**config.mk**
```make
export PLATFORM = ihp-sg13g2
export DESIGN_NAME = wb_write_buffer
export DESIGN_NICKNAME = d
export VERILOG_FILES = /design/src/rtl/wb_pkg.sv /design/src/rtl/wb_ptr_ctrl.sv /design/src/rtl/wb_write_buffer.sv
export SDC_FILE = /design/constraint.sdc
export NUM_CORES = 1
export LEC_CHECK = 0
export BUFFER_PORTS_ARGS = -buffer_cell sg13g2_buf_2
export CORE_ASPECT_RATIO = 1.5
export CORE_MARGIN = 24
export CORE_UTILIZATION = 35
export CTS_BUF_LIST = sg13g2_buf_8 sg13g2_buf_16
export CTS_CLUSTER_SIZE = 7
export DETAILED_ROUTE_END_ITERATION = 8
export GPL_TIMING_DRIVEN = 0
export SYNTH_ARGS = -nofsm -noshare
export SYNTH_HDL_FRONTEND = slang
export SYNTH_SLANG_ARGS = --single-unit
```
**constraint.sdc**
```tcl
create_clock -name clk -period 5.9 [get_ports clk]
set_clock_uncertainty 0.1 [all_clocks]
set_input_delay 0.295 -clock clk [delete_from_list [all_inputs] [get_ports clk]]
set_output_delay 0.295 -clock clk [all_outputs]
set_load 0.005 [all_outputs]
```
**src/rtl/wb_pkg.sv**
```systemverilog
// Shared types and constants for the register-file write-back buffer.
//   DATA_W    : write-back value width
//   ADDR_W    : register index width
//   NUM_REGS  : number of architectural registers (width of the pending mask)
//   wb_entry_t: one buffered result {dest, value}
//   reg_mask_t: one bit per architectural register
package wb_pkg;

  localparam int DATA_W   = 32;
  localparam int ADDR_W   = 4;
  localparam int NUM_REGS = 16;

  typedef struct packed {
    logic [ADDR_W-1:0] dest;
    logic [DATA_W-1:0] value;
  } wb_entry_t;

  typedef logic [NUM_REGS-1:0] reg_mask_t;

endpackage

```
**src/rtl/wb_ptr_ctrl.sv**
```systemverilog
// Pointer and occupancy control for the write-back FIFO.
// Qualifies pushes (valid, writing, not full) and pops (non-empty, not held),
// and keeps head/tail pointers and the occupancy count.
// Ports:
//   clk, rst             : clock, asynchronous active-high reset
//   in_valid, in_wb_en   : offer from MEM/WB and whether it writes a register
//   wb_hold              : suppresses the pop this cycle
//   in_ready             : !full
//   push, pop            : qualified FIFO operations for this cycle
//   empty                : count == 0
//   head, tail           : read / write pointers (wrap modulo DEPTH)
//   count                : occupancy 0..DEPTH
module wb_ptr_ctrl
  import wb_pkg::*;
#(
  parameter int DEPTH = 4
) (
  input  logic                     clk,
  input  logic                     rst,
  input  logic                     in_valid,
  input  logic                     in_wb_en,
  input  logic                     wb_hold,
  output logic                     in_ready,
  output logic                     push,
  output logic                     pop,
  output logic                     empty,
  output logic [$clog2(DEPTH)-1:0] head,
  output logic [$clog2(DEPTH)-1:0] tail,
  output logic [$clog2(DEPTH):0]   count
);

  localparam int PTR_W = $clog2(DEPTH);
  localparam int CNT_W = PTR_W + 1;

  logic full;

  assign full     = (count == CNT_W'(DEPTH));
  assign empty    = (count == '0);
  assign in_ready = !full;
  // A full buffer refuses the offer even if the head drains this same cycle.
  assign push     = in_valid & in_ready & in_wb_en;
  assign pop      = !empty & !wb_hold;

  always_ff @(posedge clk or posedge rst) begin
    if (rst) begin
      head  <= '0;
      tail  <= '0;
      count <= '0;
    end else begin
      if (push) tail <= tail + PTR_W'(1);
      if (pop)  head <= head + PTR_W'(1);
      if (push && !pop)      count <= count + CNT_W'(1);
      else if (pop && !push) count <= count - CNT_W'(1);
    end
  end

endmodule

```
**src/rtl/wb_write_buffer.sv**
```systemverilog
// Write-back buffer: queues completed MEM/WB results in an in-order FIFO and
// drives one register-file write per cycle from the head entry. Also publishes
// a mask of registers that still have a buffered write in flight.
// Optional feature macro: WB_BUF_FWD_EN adds a forwarding lookup
// (fwd_src -> fwd_hit/fwd_value, youngest matching entry wins).
// Ports:
//   clk, rst                     : clock, asynchronous active-high reset
//   in_valid/in_ready            : offer handshake from MEM/WB
//   in_wb_en, in_dest, in_value  : result (in_wb_en=0 is a bubble, discarded)
//   wb_hold                      : suppress the register-file write this cycle
//   wb_en, wb_dest, wb_value     : register-file write port (sampled on negedge)
//   pending_mask                 : bit r set while any entry targets register r
//   fwd_src, fwd_hit, fwd_value  : forwarding lookup (WB_BUF_FWD_EN only)
//   count                        : occupancy
module wb_write_buffer
  import wb_pkg::*;
#(
  parameter int DEPTH = 4
) (
  input  logic                   clk,
  input  logic                   rst,
  input  logic                   in_valid,
  output logic                   in_ready,
  input  logic                   in_wb_en,
  input  logic [ADDR_W-1:0]      in_dest,
  input  logic [DATA_W-1:0]      in_value,
  input  logic                   wb_hold,
  output logic                   wb_en,
  output logic [ADDR_W-1:0]      wb_dest,
  output logic [DATA_W-1:0]      wb_value,
  output reg_mask_t              pending_mask,
`ifdef WB_BUF_FWD_EN
  input  logic [ADDR_W-1:0]      fwd_src,
  output logic                   fwd_hit,
  output logic [DATA_W-1:0]      fwd_value,
`endif
  output logic [$clog2(DEPTH):0] count
);

  localparam int PTR_W = $clog2(DEPTH);
  localparam int CNT_W = PTR_W + 1;

  logic [PTR_W-1:0] head;
  logic [PTR_W-1:0] tail;
  logic [PTR_W-1:0] rd_idx;
  logic             push;
  logic             pop;
  logic             empty;
  wb_entry_t        mem [DEPTH];

  wb_ptr_ctrl #(.DEPTH(DEPTH)) u_ptr (
    .clk      (clk),
    .rst      (rst),
    .in_valid (in_valid),
    .in_wb_en (in_wb_en),
    .wb_hold  (wb_hold),
    .in_ready (in_ready),
    .push     (push),
    .pop      (pop),
    .empty    (empty),
    .head     (head),
    .tail     (tail),
    .count    (count)
  );

  // Storage is cleared on reset so the write port reads 0 right after reset.
  always_ff @(posedge clk or posedge rst) begin
    if (rst) begin
      for (int i = 0; i < DEPTH; i++) mem[i] <= '0;
    end else if (push) begin
      mem[tail] <= '{dest: in_dest, value: in_value};
    end
  end

  // When empty, point at the slot just drained so dest/value hold the last
  // write. A push while empty lands at head, never at head-1, so this slot
  // stays stable until the FIFO is non-empty again.
  assign rd_idx   = empty ? head - PTR_W'(1) : head;
  assign wb_en    = pop;
  assign wb_dest  = mem[rd_idx].dest;
  assign wb_value = mem[rd_idx].value;

  // Walk live entries from head; offset k is live while k < count.
  always_comb begin
    pending_mask = '0;
    for (int k = 0; k < DEPTH; k++) begin
      if (CNT_W'(k) < count) pending_mask[mem[head + PTR_W'(k)].dest] = 1'b1;
    end
  end

`ifdef WB_BUF_FWD_EN
  // Oldest-to-youngest scan: a later match overwrites an earlier one.
  always_comb begin
    fwd_hit   = 1'b0;
    fwd_value = '0;
    for (int k = 0; k < DEPTH; k++) begin
      if (CNT_W'(k) < count && mem[head + PTR_W'(k)].dest == fwd_src) begin
        fwd_hit   = 1'b1;
        fwd_value = mem[head + PTR_W'(k)].value;
      end
    end
  end
`endif

endmodule

```
After elaboration in Yosys (flattened, before gate mapping)
Index checks and enable logic that the tools add are counted.
Storage, ports and cells
  bits in registers: 151
  input port bits: 41
  output and inout bits: 57
  logic and storage cells: 97
Cells by class
  add/sub/neg operators: 7
  magnitude comparators: 19
  eq/ne operators: 1
  mux-type cells: 33
  bitwise logic cells: 12
  reductions and logical operators: 14
Operators with widths (count)
  $mux 36: 11
  $bmux 36 s2: 5
  $bwmux 144: 1
  $demux 36 s2: 1
  $mux 16: 4
  $or 16x16->16: 3
  $lt 4x5->1 const B: 4
  $ge 3x3->1 const B: 6
  $not 2->3: 6
  $demux 1 s4: 4
  $ge 4x1->1 const B: 4
  $logic_and 1x1->1: 7
  $lt 1x3->1 const A: 2
  $lt 2x3->1 const A: 2
  $mux 3: 2
  $logic_not 1->1: 5
  $add 2x1->2 const B: 2
  $add 2x2->2 const B: 2
  $mux 1: 4
  $add 3x1->3 const B: 1
  $and 1x1->1: 3
  $eq 3x3->1 const B: 1
  $logic_not 3->1: 1
  $lt 3x1->1 const B: 1
  4 further kinds: 4

Logic depth before layout (Yosys ltp)
Gate-level depths: netlist (run 1).
  depth after elaboration: 15
  gate-level depth with buffers: 8
  mapped depth without buffers: 5

Hierarchy
A second synthesis (run 1) with hierarchy kept.
Second synthesis, totals
  cell total of the unflattened synthesis: 827
  area total of the unflattened synthesis: 16562.9 um^2
Modules (own cells, without submodules)
  wb_write_buffer: instances 1, cells each 793, area an instance 15922.4 um^2
  wb_ptr_ctrl: instances 1, cells each 34, area an instance 640.4 um^2

Least setup slack after synthesis (run 1)
OpenSTA, ideal clock, no wires.
  path kind: register -> output
  from: register u_ptr.count[0]
  to: output port wb_value[0]
  data arrival time: 1045 ps
  slack: 4460 ps
  stages on the path, launching flop included: 7
  cell sequence: dfrbpq_1 buf_8 nor3_2 nor2b_2 xnor2_1 buf_8 mux4_1
Between the ends
  longest elaborated chain between the ends: 6
RTL lines
  start, declared: RTL line wb_ptr_ctrl.sv:29  | output logic [$clog2(DEPTH):0] count
  start signal, assigned: RTL line wb_ptr_ctrl.sv:52  | if (push && !pop) count <= count + CNT_W'(1);
  start signal, assigned: RTL line wb_ptr_ctrl.sv:53  | else if (pop && !push) count <= count - CNT_W'(1);
  $logic_not 3->1: RTL line wb_ptr_ctrl.sv:38  | assign empty = (count == '0);
  $mux 2: RTL line wb_write_buffer.sv:78  | assign rd_idx = empty ? head - PTR_W'(1) : head;
  $not 2->3 (implied by the code): RTL line wb_write_buffer.sv:81  | assign wb_value = mem[rd_idx].value;
  $bmux 36 s2: RTL line wb_write_buffer.sv:81
  $mux 36 (implied by the code) (2 in series): RTL line wb_write_buffer.sv:81
  end, declared: RTL line wb_write_buffer.sv:30  | output logic [DATA_W-1:0] wb_value,
No other way between the ends. The select of a mux whose other input is x is not followed.

Worst setup path in the final report (run 1)
  from: register u_ptr.count[2]
  to: output port wb_value[22]
Same word-level chain as after synthesis.

==> impl_metrics.csv, run 1 <==
group,metric,value,unit
run_status,status,"complete, but fails checks",
run_status,violations,"fanout limit",
timing,period_share,53.3,%
min_path,hold_class,"input port to register",
clocking,root_buffer,"buf_8",
min_path,hp-start,"in_dest[3]",
placement,gp_congestion,0.528,
cells_and_area,fin_util,42.7,%
global_routing,grt_use_metal4,0.305,%
critical_path,ff2ff_path_depth,10,
critical_path,setup.worst_path.start_class,"register",
clocking,path_clk_slew,0.03,ns
global_routing,antenna_found_initial,0,
synth,ys_ff_latch,151,
detailed_routing,drc,0,
global_routing,grt.busiest_layer,"Metal2",
cells_and_area,diodes,0,
detailed_routing,wirelength,29.5,mm
power,power,5.92,mW
timing,rsz0062_at_grt,"no",
floorplan,core,0.0396,mm²
floorplan,die_h,294,µm
detailed_routing,drtPass1Iterations,4,
floorplan,io_pins,98,
job,drv_cap,0,
critical_path,required,5.51,ns
cells_and_area,drive_above_1_share,25.3,%
clocking,clk_path_buf_depth,3,
global_routing,grt.total_usage,6.36,%
clocking,cts.sinks,151,
critical_path,cp.arrival,2.75,ns
floorplan,dieWidth,212,µm
timing,setup_viol,0,
timing,max_clock_freq,0.318,GHz
min_path,holdPathStages,2,
clocking,cts_tree,"done",
clocking,cts_max_level,5,
cells_and_area,nNetsFinal,764,
floorplan,die-area,0.0622,mm²
global_routing,grt_pass1_wl,43.9,mm
synth,ys_types,29,
critical_path,reg2reg_from,"u_ptr.count[2]",
timing,drv_fanout,1,
critical_path,path_class,"register to output port",
clocking,post-cts-setup-buffers,0,
detailed_routing,drt_iter0_drc,210,
detailed_routing,drtAntennaViolNets,0,
synth,synth.cell_area,0.0141,mm²
detailed_routing,vias_per_cell,7.01,
synth,yosysTopAreaCell,"dfrbpq_1",
global_routing,gr-total-overflow,0,
timing,slew_viol_final,0,
detailed_routing,wl_per_cell,40.5,µm
critical_path,end_kind,"output port",
clocking,cts_hold_buffers,0,
synth,synth_area_leaders,"dfrbpq_1, mux2_1, mux4_1",
global_routing,grt_max_degree,17,
timing,worstMarginPinSlew,0.542,ns
synth,synthDominantCellAreaShare,52.6,%
global_routing,metal3_usage,8.90,%
detailed_routing,wl_metal3,11.7,mm
critical_path,cp_max_fo,8,
timing,tns,0,ns
synth,ys_warn_count,1,
power,peakVddDrop,0.00266,V
floorplan,start_util,35.5,%
min_path,worstHoldEndpoint,"mem[71]",
floorplan,taps,0,
floorplan,num_rows,64,
timing,max-slew-margin-rel,78.4,%
detailed_routing,vias,5120,
timing,hold_viol,0,
cells_and_area,most-common-layout-cells,"dfrbpq_1, mux2_1, buf_2, buf_1, mux4_1",
synth,syn_inst,519,
clocking,cts_resized,0,
timing,layout_min_cycle_time,3.14,ns
global_routing,metal2_usage,17.2,%
placement,port_buffers,97,
global_routing,grt_pass1_vias,5642,
synth,ys_seq_area_share,52.6,%
detailed_routing,metal4_length,769,µm
detailed_routing,wl_metal2,17.1,mm
power,p_leak,1570,nW
cells_and_area,syn_to_final_growth,20.2,%
critical_path,timing.rr.end,"mem[116]",
clocking,clock_latency,0.37,ns
synth,avgSynthCellArea,27.1,µm²
synth,synth_nets,560,
clocking,cts_made_buffers,49,
placement,hpwl,23.0,mm
critical_path,reg2reg_slack,3.79,ns
power,powerDensity,350,mW/mm²
cells_and_area,final_common_cell,"dfrbpq_1",
## how the worst max path moves through the flow
stage	start	end	slack [ns]	cells after the start
after floorplan	rst	mem[0]	2.72	1
after global placement	rst	mem[64]	2.00	2
after detailed placement	u_ptr.count[2]	wb_value[22]	3.05	10
after CTS	u_ptr.count[2]	wb_value[22]	2.63	10
after global routing	u_ptr.count[2]	wb_value[22]	2.48	10
final	u_ptr.count[2]	wb_value[22]	2.76	10
## registers in the layout, indices dropped and copies added (netlist names)
signal / cells
u_ptr.count: 3
mem: 144
u_ptr.head: 2
u_ptr.tail: 2
## cells by family (layout without fill, tap and decap cells)
kind of cell,after synthesis,count (layout),synth area share [%]
AOI/OAI and AO/OA,29,29,2.20
xor gates and xnor gates,9,9,0.928
buffers and inverters,40,251,5.80
DFF,151,151,52.6
muxes,196,196,32.6
and+or+nand+nor,94,94,5.87
## worst max-delay path, cell delays in order (launching register included)
cell and delay, ns:
dfrbpq_1 0.18, buf_4 0.07, buf_1 0.13, nor3_2 0.24, xnor2_1 0.19, buf_8 0.12, buf_1 0.43, buf_16 0.19
buf_1 0.36, mux4_1 0.36, buf_2 0.10
## stage by stage
stage / instance area (µm²) / std cells / setup WS [ns] / hold slack (ns)
6_report: 16900 / 730 / 2.76 / 0.0405
4_1_cts: 16900 / 730 / 2.63 / 0.00992
3_5_place_dp: 15400 / 672 / 3.05 / 0.211
3_3_place_gp: 15000 / 616 / 2.00 / 0.204
2_1_floorplan: 14100 / 519 / 2.72 / 0.190
5_1_grt: 16900 / 730 / 2.48 / 0.00887
## routing by layer
layer | part of all wire (%) | vias to the layer above
Metal5 | 0.0034 | -
Metal4 | 2.6 | 2
Metal3 | 40 | 111
Metal2 | 58 | 2458
Metal1 | - | 2549
## area by class of cell
type,count,area (µm²)
sequential,151,7400
buffer,35,789
fill,2245,22700
timing repair buffer,153,1290
multi-input combinational,328,5860
clock inverter,9,49.0
clock buffer,49,1500
inverter,5,27.2
## Yosys cell counts (all sizes together)
cell type,instances
inv,5
a22oi,23
or2,1
buf,35
xnor2,6
a21oi,3
xor2,3
mux2,144
and2,13
nor3,8
nor2,12
nand2b,3
mux4,52
nor2b,13
nand3,20
o21ai,3
dfrbpq,151
nand3b,1
nand2,20
nand4,3
## power by group
| part | internal [mW] | switching [mW] |
|---|---|---|
| logic | 1.49 | 0.967 |
| clock network | 0.807 | 0.349 |
| registers | 2.08 | 0.215 |
Power figures use the tool's default switching activity.
==> run 2, diff against run 1 <==
--- a/config.mk
+++ b/config.mk
@@ -5,6 +5,7 @@
 export SDC_FILE = /design/constraint.sdc
 export NUM_CORES = 1
 export LEC_CHECK = 0
+export ABC_AREA = 1
 export BUFFER_PORTS_ARGS = -buffer_cell sg13g2_buf_2
 export CORE_ASPECT_RATIO = 1.5
 export CORE_MARGIN = 24
==> constraint.sdc (replaced) <==
create_clock -name clk -period 2.5 [get_ports clk]
set_clock_uncertainty 0.1 [all_clocks]
set_input_delay 0.125 -clock clk [delete_from_list [all_inputs] [get_ports clk]]
set_output_delay 0.125 -clock clk [all_outputs]
set_load 0.005 [all_outputs]
==> impl_metrics.csv, run 2 <==
group,metric,value,unit
run_status,violations,"fanout limit",
timing,max-slew-margin-rel,89.1,%
critical_path,end_kind,"output port",
clocking,cts.sinks,151,
detailed_routing,wirelength,39.2,mm
synth,ys_warn_count,1,
cells_and_area,final_common_cell,"nand2_1",
detailed_routing,vias,8439,
placement,hpwl,30.7,mm
cells_and_area,nNetsFinal,1393,
clocking,clk_path_buf_depth,3,
detailed_routing,wl_per_cell,28.8,µm
critical_path,crit_slowest_cell,"dfrbpq_1",
floorplan,core,0.0435,mm²
placement,gp_congestion,0.517,
detailed_routing,drc,0,
global_routing,gr-total-overflow,0,
timing,hold_viol,0,
timing,drv_fanout,1,
cells_and_area,top_regs,"mem: 144 flops, u_ptr.count: 3 flops",
clocking,root_buffer,"buf_8",
detailed_routing,vias_per_cell,6.21,
synth,synth.cell_area,0.0155,mm²
timing,max_clock_freq,0.429,GHz
global_routing,grt_max_degree,17,
placement,place_area,0.0171,mm²
clocking,clock_latency,0.37,ns
cells_and_area,drive_above_1_share,20.8,%
timing,worstMarginPinSlew,0.274,ns
floorplan,die_h,306,µm
timing,layout_min_cycle_time,2.33,ns
synth,synthFlopType,"dfrbpq_1",
global_routing,grt_pass1_vias,8478,
cells_and_area,diodes,0,
clocking,cts_made_buffers,49,
floorplan,die-area,0.0673,mm²
synth,ys_seq_area_share,47.7,%
critical_path,setup.worst_path.start_class,"register",
critical_path,crit_buf_inv,5,
synth,syn_inst,1073,
synth,yosys.cell_count.top_type,"nand2_1",
detailed_routing,wl_metal2,21.0,mm
synth,synth_nets,1114,
floorplan,num_rows,67,
cells_and_area,largest_register_ffs,144,
detailed_routing,drtAntennaViolNets,0,
min_path,hold_class,"register to register",
cells_and_area,largest_register,"mem",
timing,setup_viol,0,
critical_path,cp.arrival,2.10,ns
detailed_routing,wl_metal3,15.8,mm
critical_path,required,2.28,ns
detailed_routing,drtPass1Iterations,5,
global_routing,antenna_found_initial,0,
clocking,cts_max_level,5,
synth,yosysTopAreaCell,"dfrbpq_1",
cells_and_area,syn_to_final_growth,24.5,%
synth,ys_types,23,
cells_and_area,design_area,0.0193,mm²
placement,port_buffers,97,
detailed_routing,drt_iter0_drc,515,
synth,synth_commonest_cells,"nand2_1, dfrbpq_1, o21ai_1",
cells_and_area,most-common-layout-cells,"nand2_1, dfrbpq_1, buf_2, o21ai_1, buf_1",
critical_path,cpPeakStageDelay,0.22,ns
critical_path,cp_max_fo,8,
critical_path,path_class,"register to output port",
detailed_routing,metal4_length,2.36,mm
clocking,post-cts-setup-buffers,0,
floorplan,dieWidth,220,µm
floorplan,io_pins,98,
timing,period_share,93.1,%
global_routing,grt.total_usage,7.79,%
floorplan,start_util,35.6,%
floorplan,taps,0,
critical_path,crit_family,"buffers and inverters",
detailed_routing,dr.max_layer_used,"Metal4",
critical_path,crit_chain,"nor2_2, nand2_2, xnor2_1, buf_4, buf_1, buf_4, buf_2, a21oi_2, a22oi_1, buf_2",
timing,whs,0.185,ns
global_routing,grt_pass1_wl,59.6,mm
timing,slew_viol_final,0,
clocking,path_clk_slew,0.03,ns
synth,synth_area_leaders,"dfrbpq_1, nand2_1, o21ai_1",
job,drv_cap,0,
synth,synthDominantCellAreaShare,47.7,%
clocking,cts_tree,"done",
run_status,status,"complete, but fails checks",
synth,ys_ff_latch,151,
synth,avgSynthCellArea,14.5,µm²
timing,rsz0062_at_grt,"no",
[run 2: cell count changes after synthesis, moves of 52 or more]
| cell | previous run | this run |
|---|---|---|
| inv_1 | 5 | 62 |
| mux2_1 | 144 | 0 |
| nand2_1 | 19 | 347 |
| nor2_1 | 11 | 69 |
| mux4_1 | 52 | 0 |
| o21ai_1 | 3 | 149 |
[run 2: worst paths after layout]
check                          startpoint            to  slack, ns  cells past startpoint
max                        u_ptr.count[0]  wb_value[30]       0.17                     10
min                              mem[136]      mem[136]       0.19                      2
max reg2reg                u_ptr.count[0]      mem[108]       0.72                     10
min reg2reg                      mem[136]      mem[136]       0.19                      2
max in group asynchronous             rst       mem[21]       1.36                      6
min in group asynchronous             rst       mem[94]       0.23                      4
[run 2: metrics by stage]
step / util, % / worst slack (ns) / cells / TNS, ns
2_1_floorplan: - / 0.755 / 1073 / 0
3_3_place_gp: 37.7 / 0.102 / 1170 / 0
3_5_place_dp: 39.2 / -0.192 / 1262 / -2.92
4_1_cts: 44.3 / 0.0422 / 1359 / 0
5_1_grt: 44.4 / 0.00227 / 1359 / 0
6_report: 44.4 / 0.171 / 1359 / 0
[run 2: worst min-delay path: stages (launching register included)]
cell      delay (ns)
dfrbpq_1        0.17
nand2_1         0.04
o21ai_1         0.04
[run 2: cells by family after synthesis]
family | Yosys count | synth area share [%]
flip-flops | 151 | 47.7
buffers and inverters | 134 | 9.08
XOR/XNOR | 8 | 0.749
AND/OR/NAND/NOR | 519 | 25.7
AO/OA/AOI/OAI | 261 | 16.8
[run 2: area by class of cell]
| cell class | count | area, µm² |
|---|---|---|
| Fill cell | 2722 | 24200 |
| Sequential cell | 151 | 7400 |
| Multi-Input combinational cell | 788 | 6710 |
| Timing Repair Buffer | 228 | 2240 |
| Clock buffer | 49 | 1500 |
| Buffer | 67 | 1010 |
| Inverter | 67 | 401 |
| Clock inverter | 9 | 49.0 |
[run 2: routing by layer]
metal   vias up  track usage [%]
Metal1     4175                -
Metal2     3969             20.7
Metal3      295             11.1
Metal4        0            0.358
Metal5        -                0
[run 2: what timing repair did]
action                                  CTS  global route
hold endpoints to repair                147             0
gates cloned                              0             0
endpoints found under the setup margin   36            16
pin swaps                                 1             3
hold buffers                             39             0
resized for setup                         9             9
Power of run 2 is left out: the tool's default activity adds up to more than one toggle a clock period on the data nets, which glitch-free logic cannot reach.
==> run 3, diff against run 2 <==
==> constraint.sdc (replaced) <==
create_clock -name clk -period 2.6 [get_ports clk]
set_clock_uncertainty 0.1 [all_clocks]
set_input_delay 0.13 -clock clk [delete_from_list [all_inputs] [get_ports clk]]
set_output_delay 0.13 -clock clk [all_outputs]
set_load 0.005 [all_outputs]
==> impl_metrics.csv, run 3 (synthesized netlist as in run 2, its figures left out) <==
group,metric,value,unit
run_status,status,"complete, but fails checks",
run_status,violations,"fanout limit",
cells_and_area,top_regs,"mem: 144 flops, u_ptr.count: 3 flops",
placement,hpwl,30.7,mm
floorplan,core,0.0435,mm²
global_routing,antenna_found_initial,0,
floorplan,start_util,35.6,%
detailed_routing,drtAntennaViolNets,0,
cells_and_area,largest_register_ffs,144,
critical_path,cp.arrival,2.20,ns
cells_and_area,final_common_cell,"nand2_1",
clocking,clk_path_buf_depth,3,
placement,gp_congestion,0.517,
clocking,cts_max_level,5,
timing,layout_min_cycle_time,2.43,ns
timing,hold_viol,0,
detailed_routing,wl_metal2,21.2,mm
cells_and_area,syn_to_final_growth,24.3,%
clocking,clock_latency,0.37,ns
critical_path,path_class,"register to output port",
critical_path,cp_common_cell,"buf_4",
timing,worstMarginPinSlew,0.306,ns
detailed_routing,vias,8425,
timing,rsz0062_at_grt,"no",
critical_path,required,2.37,ns
cells_and_area,drive_above_1_share,20.4,%
cells_and_area,diodes,0,
floorplan,dieWidth,220,µm
critical_path,end_kind,"output port",
floorplan,num_rows,67,
cells_and_area,most-common-layout-cells,"nand2_1, dfrbpq_1, o21ai_1, buf_2, buf_1",
critical_path,ff2ff_path_depth,10,
timing,whs,0.185,ns
placement,port_buffers,97,
critical_path,setup.worst_path.start_class,"register",
floorplan,taps,0,
global_routing,grt_max_degree,17,
clocking,cts_tree,"done",
job,drv_cap,0,
clocking,cts.sinks,151,
timing,period_share,93.4,%
cells_and_area,largest_register,"mem",
critical_path,cp_max_fo,8,
floorplan,die_h,306,µm
global_routing,grt_pass1_vias,8476,
timing,max_clock_freq,0.412,GHz
timing,max-slew-margin-rel,87.8,%
global_routing,grt_pass1_wl,59.6,mm
detailed_routing,wl_metal3,15.8,mm
min_path,hold_class,"register to register",
detailed_routing,drtPass1Iterations,4,
timing,drv_fanout,1,
global_routing,gr-total-overflow,0,
detailed_routing,drt_iter0_drc,542,
cells_and_area,nNetsFinal,1393,
detailed_routing,vias_per_cell,6.20,
timing,setup_viol,0,
global_routing,grt.total_usage,7.78,%
floorplan,io_pins,98,
min_path,holdPathStages,2,
critical_path,cpPeakStageDelay,0.21,ns
detailed_routing,metal4_length,2.13,mm
clocking,cts_made_buffers,49,
critical_path,crit_chain,"buf_16, buf_4, xnor2_1, buf_8, o21ai_1, buf_8, buf_4, inv_8, buf_4, buf_16, buf_2, a21oi_2, a22oi_1, buf_2",
floorplan,die-area,0.0673,mm²
clocking,path_clk_slew,0.03,ns
timing,slew_viol_final,0,
detailed_routing,wirelength,39.1,mm
detailed_routing,drc,0,
clocking,root_buffer,"buf_8",
detailed_routing,wl_per_cell,28.8,µm
critical_path,crit_slowest_cell,"dfrbpq_1",
-- run 3: timing repair --
action / in CTS / in global routing
pin swaps: 0 / 2
setup buffers: 0 / 0
hold endpoints to repair: 147 / 0
hold buffers: 39 / 0
endpoints found under the setup margin: 35 / 26
resized for setup: 7 / 4
-- run 3: worst paths after layout --
check	endpoint	from	slack, ns
worst min-delay path	mem[136]	mem[136]	0.19
min in group asynchronous	mem[94]	rst	0.26
worst max-delay path	wb_value[30]	u_ptr.head[0]	0.17
worst min register to register	mem[136]	mem[136]	0.19
max in group asynchronous	mem[21]	rst	1.43
worst max register to register	mem[108]	u_ptr.count[0]	0.82
-- run 3: worst max-delay path, delay by kind of cell (launching register included) --
family                 cells  cell delay, ns
buffers and inverters     10            1.16
AO/OA/AOI/OAI              3            0.34
flip-flops                 1            0.21
XOR/XNOR                   1            0.13
-- run 3: final cells by class --
class                      count  area [µm²]
fill                        2726       24200
buffer                        67        1010
clock inverter                 9        49.0
clock buffer                  49        1500
inverter                      67         401
multi-input combinational    788        6710
timing repair buffer         228        2220
sequential                   151        7400
-- run 3: per-stage QoR --
stage	setup WS (ns)	std cells	instance area, µm²	utilization (%)	TNS (ns)
floorplan	0.850	1073	15500	-	0
global placement	0.197	1170	16400	37.7	0
detailed placement	-0.0966	1262	17100	39.2	-0.670
CTS	0.0299	1359	19300	44.3	0
global route	0.00937	1359	19300	44.3	0
finish	0.171	1359	19300	44.3	0
-- run 3: layer usage --
layer,vias to the layer above,GRT usage [%],part of all wire (%)
Metal1,4182,-,-
Metal2,3947,20.7,54
Metal3,294,11.1,40
Metal4,2,0.358,5.5
Metal5,-,0,0.0051
Power of run 3 is left out for the same reason.
